`src/rtl/dmem_arb_pkg.sv`:
```
// Shared types and default sizing for the data-memory arbiter.
package dmem_arb_pkg;

    localparam int unsigned DMEM_WIDTH    = 16;
    localparam int unsigned DMEM_ADDR_W   = 8;
    localparam int unsigned DMEM_LOCK_MAX = 8;
    // Wide enough for the largest legal LOCK_MAX (255).
    localparam int unsigned LOCK_CNT_W    = 8;

    typedef enum logic [1:0] {
        IDLE = 2'd0,
        OWN0 = 2'd1,
        OWN1 = 2'd2
    } arb_state_e;

    // Ownership state for a given requester index.
    function automatic arb_state_e own_state(input logic who);
        return who ? OWN1 : OWN0;
    endfunction

endpackage

```
`src/rtl/arb_rr_pick.sv`:
```
// Two-way round-robin picker: a tie goes to the pointed-at requester.
module arb_rr_pick (
    input  logic [1:0] req_i,
    input  logic       ptr_i,
    output logic       win_c_o,
    output logic       valid_c_o
);

    // Lone requester wins outright; on a tie the pointer decides.
    always_comb begin
        valid_c_o = |req_i;
        win_c_o   = (req_i == 2'b11) ? ptr_i : req_i[1];
    end

endmodule

```
`src/rtl/dmem_arbiter.sv`:
```
// Arbitrates a CPU controller (0) and a host/debug loader (1) onto one
// synchronous-read data memory, with round-robin fairness and bounded lock.
module dmem_arbiter
    import dmem_arb_pkg::*;
#(
    parameter int unsigned WIDTH    = DMEM_WIDTH,
    parameter int unsigned D_ADDR_W = DMEM_ADDR_W,
    parameter int unsigned LOCK_MAX = DMEM_LOCK_MAX
) (
    input  logic                clk,
    input  logic                reset,
    input  logic [1:0]          req,
    input  logic [1:0]          lock,
    input  logic [1:0]          wr,
    input  logic [D_ADDR_W-1:0] addr0,
    input  logic [D_ADDR_W-1:0] addr1,
    input  logic [WIDTH-1:0]    wdata0,
    input  logic [WIDTH-1:0]    wdata1,
    output logic [1:0]          gnt,
    output logic [1:0]          rvalid,
    output logic [WIDTH-1:0]    rdata,
    output logic [D_ADDR_W-1:0] mem_addr,
    output logic                mem_wr,
    output logic [WIDTH-1:0]    mem_wdata,
    input  logic [WIDTH-1:0]    mem_rdata,
    output logic                busy
);

    localparam int unsigned CNT_INC_W = LOCK_CNT_W + 1;

    arb_state_e             state_q, state_d;
    logic [LOCK_CNT_W-1:0]  cnt_q, cnt_d;
    logic [CNT_INC_W-1:0]   cnt_inc;
    logic                   ptr_q, ptr_d;
    logic [1:0]             gnt_q, gnt_d;
    logic [1:0]             rvalid_q, rvalid_d;
    logic                   busy_q, busy_d;

    logic                   owned;
    logic                   owner;
    logic                   other;
    logic                   xfer;
    logic                   pick_win;
    logic                   pick_valid;

    // Current owner and whether this cycle carries a transfer.
    always_comb begin
        owned = (state_q != IDLE);
        owner = (state_q == OWN1);
        other = ~owner;
        xfer  = owned & req[owner];
    end

    arb_rr_pick u_pick (
        .req_i     (req),
        .ptr_i     (ptr_q),
        .win_c_o   (pick_win),
        .valid_c_o (pick_valid)
    );

    // Next-state, lock counting, rr pointer and registered-output decode.
    always_comb begin
        state_d  = state_q;
        cnt_d    = cnt_q;
        ptr_d    = ptr_q;
        gnt_d    = 2'b00;
        rvalid_d = 2'b00;
        busy_d   = 1'b0;
        cnt_inc  = CNT_INC_W'(cnt_q) + CNT_INC_W'(1);

        case (state_q)
            IDLE: begin
                if (pick_valid) begin
                    state_d = own_state(pick_win);
                end
            end
            OWN0, OWN1: begin
                if (xfer && lock[owner]) begin
                    // Locked transfer: hand over only once the run is spent
                    // and someone is actually waiting.
                    if ((cnt_inc >= CNT_INC_W'(LOCK_MAX)) && req[other]) begin
                        state_d = own_state(other);
                    end else if (cnt_inc >= CNT_INC_W'(LOCK_MAX)) begin
                        cnt_d = LOCK_CNT_W'(LOCK_MAX);
                    end else begin
                        cnt_d = cnt_inc[LOCK_CNT_W-1:0];
                    end
                end else if (req[other]) begin
                    state_d = own_state(other);
                end else if (!req[owner]) begin
                    state_d = IDLE;
                end else begin
                    // Unlocked transfer breaks the consecutive-lock run.
                    cnt_d = '0;
                end
            end
            default: begin
                state_d = IDLE;
            end
        endcase

        if (state_d != state_q) begin
            cnt_d = '0;
            if (state_d != IDLE) begin
                // Favour the other requester on the next tie.
                ptr_d = (state_d == OWN0);
            end
        end

        gnt_d  = {state_d == OWN1, state_d == OWN0};
        busy_d = (state_d != IDLE);
        if (xfer && !wr[owner]) begin
            rvalid_d[owner] = 1'b1;
        end
    end

    // State and registered outputs; reset discards any read in flight.
    always_ff @(posedge clk or negedge reset) begin
        if (!reset) begin
            state_q  <= IDLE;
            cnt_q    <= '0;
            ptr_q    <= 1'b0;
            gnt_q    <= 2'b00;
            rvalid_q <= 2'b00;
            busy_q   <= 1'b0;
        end else begin
            state_q  <= state_d;
            cnt_q    <= cnt_d;
            ptr_q    <= ptr_d;
            gnt_q    <= gnt_d;
            rvalid_q <= rvalid_d;
            busy_q   <= busy_d;
        end
    end

    // Memory-side mux: owner's address/data while owned, zero when idle.
    always_comb begin
        mem_addr  = '0;
        mem_wdata = '0;
        if (owned) begin
            mem_addr  = owner ? addr1 : addr0;
            mem_wdata = owner ? wdata1 : wdata0;
        end
        mem_wr = xfer & wr[owner];
    end

    assign gnt    = gnt_q;
    assign rvalid = rvalid_q;
    assign busy   = busy_q;
    // Memory read data lands the cycle rvalid is high; pass it straight on.
    assign rdata  = mem_rdata;

endmodule

```
`config.mk`:
```
export PLATFORM = asap7
export DESIGN_NAME = dmem_arbiter
export DESIGN_NICKNAME = d
export VERILOG_FILES = /design/src/rtl/dmem_arb_pkg.sv /design/src/rtl/arb_rr_pick.sv /design/src/rtl/dmem_arbiter.sv
export SDC_FILE = /design/constraint.sdc
export NUM_CORES = 1
export LEC_CHECK = 0
export BUFFER_PORTS_ARGS = -buffer_cell BUFx2_ASAP7_75t_R
export CAP_MARGIN = 5
export CORE_ASPECT_RATIO = 1.2
export CORE_MARGIN = 0.5
export CORE_UTILIZATION = 32
export CORNER = TC
export CTS_CLUSTER_DIAMETER = 25
export CTS_CLUSTER_SIZE = 28
export DETAILED_ROUTE_END_ITERATION = 16
export GPL_ROUTABILITY_DRIVEN = 0
export GPL_TIMING_DRIVEN = 0
export PLACE_DENSITY = 0.66
export SLEW_MARGIN = 10
export SYNTH_ARGS = -nofsm -noshare
export SYNTH_HDL_FRONTEND = slang
export SYNTH_SLANG_ARGS = --single-unit
export TNS_END_PERCENT = 5
```
`constraint.sdc`:
```
# times in ps, capacitances in fF
create_clock -name clk -period 390 [get_ports clk]
set_input_delay 19.5 -clock clk [delete_from_list [all_inputs] [get_ports clk]]
set_output_delay 19.5 -clock clk [all_outputs]
set_load 0.5 [all_outputs]
```
==> flow_summary.json, run 1 <==
{
  "status": "finished with violations",
  "violations": "hold timing",
  "num_rows": 28,
  "grt_pass1_vias": 1702,
  "slew_violations": 0,
  "r2r-end": "ptr_q$_DFFE_PN0P_",
  "synth_cell_types": 24,
  "dp_cells": 319,
  "start_kind": "flip-flop",
  "crit_buf_inv": 2,
  "crit_chain": "AND2x2 -> AO32x1 -> BUFx6f -> AO32x1 -> AO221x1 -> BUFx6f -> AOI21x1 -> OR2x2",
  "ys_seq_elements": 10,
  "worstMarginPinSlew_ps": 65.1,
  "most-common-layout-cells": "BUFx2 (132), AO21x1 (33), AND3x1 (33), INVx1 (13)",
  "fin_cells": 325,
  "whs_ps": -0.473,
  "grt_setup_unrepaired": "no",
  "r2r-start": "gnt[0]$_DFF_PN0_",
  "drt_wl_total_um": 465,
  "multi_input_area_um2": 9.59,
  "place_hpwl_um": 388,
  "vias": 1863,
  "worstSkewPairLatency_ps": 41,
  "startpoint": "gnt[0]$_DFF_PN0_",
  "powerDensity_nw_per_um2": 11500,
  "grt_usage_pct": 8.51,
  "grt_start_max_net_pins": 11,
  "area_growth_pct": 61.3,
  "drt_iter0_drc": 51,
  "fillerInstances": 299,
  "fmax_mhz": 3240,
  "crit_family": "compound AO/OA/AOI/OAI gates",
  "worstHoldStart": "wr[1]",
  "ios": 118,
  "detail-route-antenna-nets": 0,
  "worstSetupPathType": "reg2reg",
  "clock_sinks": 10,
  "leakagePower_nw": 20.9,
  "endpoint_kind": "flip-flop",
  "portBuffers": 101,
  "ir_drop_mv": 2.20,
  "die_width_um": 7.49,
  "antenna_cells": 0,
  "drc": 0,
  "worst_slack_ps": 81.7,
  "crit_slowest_cell": "DFFASRHQNx1",
  "clk_pin_slew_ps": 20,
  "relSlewSlack_pct": 79.7,
  "maxCapViolCount": 0,
  "finalCritPeriodShare_pct": 79.1,
  "skew_ps": 3.26,
  "fin_crit_ps": 308,
  "grt_pass1_wl_um": 737,
  "htreeDepth": 1,
  "total_power_mw": 0.300,
  "regArea_um2": 3.79,
  "ys_warn_count": 1,
  "dp_slack_ps": 83.6,
  "cts_tree": "done",
  "reg2reg_slack_ps": 82,
  "reg2reg_depth": 8,
  "whs_endpoint": "rvalid[1]$_DFF_PN0_",
  "start_util_pct": 33.3,
  "die_h_um": 8.79,
  "yosysSeqAreaShare_pct": 23.4,
  "root_buffer": "BUFx2",
  "worstPathRequired_ps": 415,
  "drive_gt1_share_pct": 55.4,
  "hold_viol_final": 1,
  "avgSynthCellArea_um2": 0.106,
  "setup_viol": 0,
  "cp.arrival_ps": 334,
  "post-cts-setup-buffers": 0,
  "overflow": 0,
  "syn_area_um2": 16.2,
  "cts_buffers": 3,
  "coreArea_um2": 48.6,
  "crit_fanout": 7,
  "final_common_cell": "BUFx2",
  "fp.dieArea_um2": 65.8,
  "synth_cells": 153,
  "cpPeakStageDelay_ps": 85,
  "crit_cells": 8,
  "holdPathStages": 3,
  "dr.pass1.iters": 3,
  "routedWlPerCell_um": 1.43,
  "vias_per_cell": 5.73,
  "tns_ps": 0,
  "hold_class": "in2reg",
  "clockBufferDepth": 2,
  "layout.nets": 342
}
==> per-layer routing <==
metal  track usage, %  vias to the layer above  wire length, um
M1                  -                      737                -
M2               16.5                      900              154
M3               17.0                      164              206
M4               4.53                       62               65
M5               3.46                        0               39
M6                  0                        0                0
M7                  0                        -                0
==> power breakdown <==
part	leakage (nW)	internal (mW)	total [mW]	switching [mW]
Combinational	18.9	0.125	0.225	0.100
Sequential	1.56	0.0372	0.0474	0.0102
Clock	0.443	0.0164	0.0275	0.0111
Total	20.9	0.178	0.300	0.121
==> synth_stat cells <==
cell         count  area share [%]
AOI211x1         1             1.1
OA211x2          2             1.4
DFFASRHQNx1     10              23
TIEHIx1          1            0.27
AO21x1          33              18
OAI21x1          1            0.72
AND4x1           1            0.63
AOI21x1          4             2.9
OA21x2           3             1.9
INVx1           13             3.5
AO221x1          1            0.90
AND2x2           4             2.2
NAND2x1          4             2.2
OR2x2            2             1.1
BUFx2           26              12
XOR2x2           1            0.99
AO32x1           2             1.4
OR3x1            4             2.2
OA31x2           1             1.4
AND3x1          33              18
OR4x1            1            0.63
BUFx6f           2             1.8
NOR2x1           2             1.1
XNOR2x2          1            0.99
==> flip-flops by register name, summed over array words and instances, names as in the netlist <==
name and flops:
rvalid 2, busy 1, ptr_q 1, gnt 2, cnt_q 4
==> layout make-up <==
cell class	instances	share of cell area, %
plain buffers	28	8.38
tie cells	10	1.68
multi-input cells	101	36.7
inverters	13	2.18
repair buffers	103	28.8
well taps	56	6.25
flip-flops and latches	10	14.5
clock buffers	4	1.51
==> worst max-delay path by stage <==
stage	slack, ps	endpoint
after floorplan	99	ptr_q$_DFFE_PN0P_
after global placement	85	ptr_q$_DFFE_PN0P_
after detailed placement	84	ptr_q$_DFFE_PN0P_
after CTS	81	ptr_q$_DFFE_PN0P_
after global routing	71	ptr_q$_DFFE_PN0P_
final	82	ptr_q$_DFFE_PN0P_
==> kinds of logic after synthesis <==
family          share of synthesized area (%)
simple gates                             27.7
other cells                             0.270
flops                                    23.4
buf+inv                                  17.0
compound gates                           29.5
xor+xnor                                 1.98
==> what timing repair did <==
item / in CTS / in global routing
endpoints found under the hold margin: 10 / 0
gates resized for setup: 0 / 0
hold buffers: 2 / 0
==> through the flow <==
step	util, %	instance area [um^2]	hold slack [ps]
global route	53.8	26.1	0.662
finish	53.8	26.1	-0.473
floorplan	-	16.6	-1.66
CTS	53.8	26.1	0.259
detailed placement	52.6	25.6	22.3
global placement	52.6	25.6	22.0
==> worst reg2reg max path, stage by stage (launching register included) <==
cell	delay (ps)
DFFASRHQNx1	85
AND2x2	36
AO32x1	33
BUFx6f	22
AO32x1	32
AO221x1	35
BUFx6f	20
AOI21x1	10
OR2x2	21
Power figures use the tool's default switching activity.
==> run 2, diff against run 1 <==
==> constraint.sdc (replaced) <==
# times in ps, capacitances in fF
create_clock -name clk -period 290 [get_ports clk]
set_input_delay 14.5 -clock clk [delete_from_list [all_inputs] [get_ports clk]]
set_output_delay 14.5 -clock clk [all_outputs]
set_load 0.5 [all_outputs]
==> flow_summary.json, run 2 (synthesis results as in run 1) <==
{
  "ios": 118,
  "clock_sinks": 10,
  "cp.arrival_ps": 302,
  "routedWlPerCell_um": 1.38,
  "worstSkewPairLatency_ps": 38,
  "area_growth_pct": 63.1,
  "grt_start_max_net_pins": 11,
  "placed_area_um2": 25.6,
  "most-common-layout-cells": "BUFx2 (134), AO21x1 (33), AND3x1 (32), INVx1 (12)",
  "seq_power_share_pct": 16.1,
  "switching_share_pct": 41.1,
  "root_buffer": "BUFx2",
  "skew_ps": 2.20,
  "dr.pass1.iters": 2,
  "clk_pin_slew_ps": 17,
  "path_common_cell": "AO32x1",
  "layout.nets": 346,
  "utilization_pct": 54.3,
  "drc": 0,
  "cts_tree": "done",
  "start_util_pct": 33.3,
  "grt_pass1_wl_um": 718,
  "clockBufferDepth": 2,
  "hold_viol_final": 0,
  "num_rows": 28,
  "regArea_um2": 3.79,
  "p_int_mw": 0.230,
  "crit_chain": "AND2x2 -> AO32x1 -> BUFx6f -> AO32x1 -> AO221x1 -> AOI21x1 -> OR2x2",
  "finalCritPeriodShare_pct": 96.1,
  "vias_per_cell": 5.66,
  "fin_crit_ps": 279,
  "coreArea_um2": 48.6,
  "drt_wl_total_um": 452,
  "die_width_um": 7.49,
  "fillerInstances": 321,
  "leakagePower_nw": 21.4,
  "worstSetupPathType": "reg2reg",
  "place_hpwl_um": 381,
  "maxCapViolCount": 0,
  "power_frac_clock_pct": 5.9,
  "worstMarginPinSlew_ps": 60.4,
  "crit_slowest_cell": "DFFASRHQNx1",
  "overflow": 0,
  "ir_drop_mv": 2.43,
  "largest_register_ffs": 4,
  "htreeDepth": 1,
  "relSlewSlack_pct": 81.1,
  "hold_class": "in2reg",
  "cts_buffers": 3,
  "grt_pass1_vias": 1727,
  "portBuffers": 101,
  "final_common_cell": "BUFx2",
  "endpoint_kind": "flip-flop",
  "slew_violations": 0,
  "die_h_um": 8.79,
  "grt_usage_pct": 8.32,
  "detail-route-antenna-nets": 0,
  "crit_fanout": 4,
  "vias": 1857,
  "grt_setup_unrepaired": "no",
  "p_switching_mw": 0.160,
  "powerDensity_nw_per_um2": 14800,
  "fmax_mhz": 3590,
  "multi_input_area_um2": 9.71,
  "final_area_um2": 26.4,
  "fp.dieArea_um2": 65.8,
  "tns_ps": 0,
  "antenna_cells": 0,
  "setup_viol": 0,
  "largest-register": "cnt_q",
  "drive_gt1_share_pct": 56.6,
  "total_power_mw": 0.390,
  "start_kind": "flip-flop",
  "drt_iter0_drc": 19,
  "status": "completed",
  "power_frac_comb_pct": 78.0,
  "cpPeakStageDelay_ps": 75,
  "worstPathRequired_ps": 313
}
-- run 2: cell types whose count changed in the layout (fill, tap and decap cells not counted) --
cell / before / now
AND3x1: 33 / 32
INVx2: 0 / 1
BUFx2: 132 / 134
INVx1: 13 / 12
BUFx3: 0 / 2
BUFx8: 1 / 0
AND3x4: 0 / 1
-- run 2: worst paths after layout --
check | cells after the start | endpoint | slack [ps] | startpoint
setup / recovery | 7 | ptr_q$_DFFE_PN0P_ | 11 | gnt[0]$_DFF_PN0_
hold / removal | 2 | rvalid[0]$_DFF_PN0_ | 3 | req[0]
setup reg to reg | 7 | ptr_q$_DFFE_PN0P_ | 11 | gnt[0]$_DFF_PN0_
hold reg to reg | 1 | cnt_q[3]$_DFFE_PN0P_ | 75 | cnt_q[3]$_DFFE_PN0P_
max in group asynchronous | 3 | rvalid[0]$_DFF_PN0_ | 270 | reset
min in group asynchronous | 3 | cnt_q[2]$_DFFE_PN0P_ | 4 | reset
-- run 2: power groups by stage --
stage,sequential [mW],combinational [mW],clock (mW)
global route,0.0640,0.320,0.0246
global placement,0.0651,0.300,0
floorplan,0.0624,0.213,0
detailed placement,0.0647,0.301,0
CTS,0.0623,0.310,0.0234
finish,0.0629,0.304,0.0229
-- run 2: area by class of cell --
class	count	share of cell area (%)
plain buffers	27	7.73
clock buffers	3	0.829
inverters	13	2.21
multi-input cells	101	36.8
flip-flops and latches	10	14.4
well taps	56	6.19
tie cells	10	1.66
repair buffers	108	30.2
-- run 2: stage by stage --
step | worst slack (ps) | instances | hold WS (ps)
2_1_floorplan | 0.366 | 162 | -6.66
3_3_place_gp | -14.6 | 319 | 16.8
3_5_place_dp | -15.9 | 319 | 17.2
4_1_cts | 0.700 | 329 | 2.24
5_1_grt | 0.998 | 328 | 2.67
6_report | 11.3 | 328 | 3.01
-- run 2: repair_timing --
item | 4_1_cts | 5_1_grt
resized for setup | 0 | 3
setup buffers | 3 | 0
pin swaps | 1 | 4
endpoints found under the setup margin | 4 | 2
hold buffers | 4 | 0
endpoints found under the hold margin | 12 | 0
-- run 2: routing by layer --
metal / global-route usage, % / vias up / wire, um
M2: 16.6 / 885 / 152
M6: 0 / 0 / 0
M4: 3.34 / 62 / 61
M3: 16.5 / 166 / 197
M7: 0 / - / 0
M5: 4.20 / 0 / 39
M1: - / 744 / -
-- run 2: critical path: cells and delay by family (launching register included) --
family / cells / cell delay [ps]
AO/OA/AOI/OAI: 4 / 115
buffers and inverters: 1 / 19
flip-flops: 1 / 75
AND/OR/NAND/NOR: 2 / 53
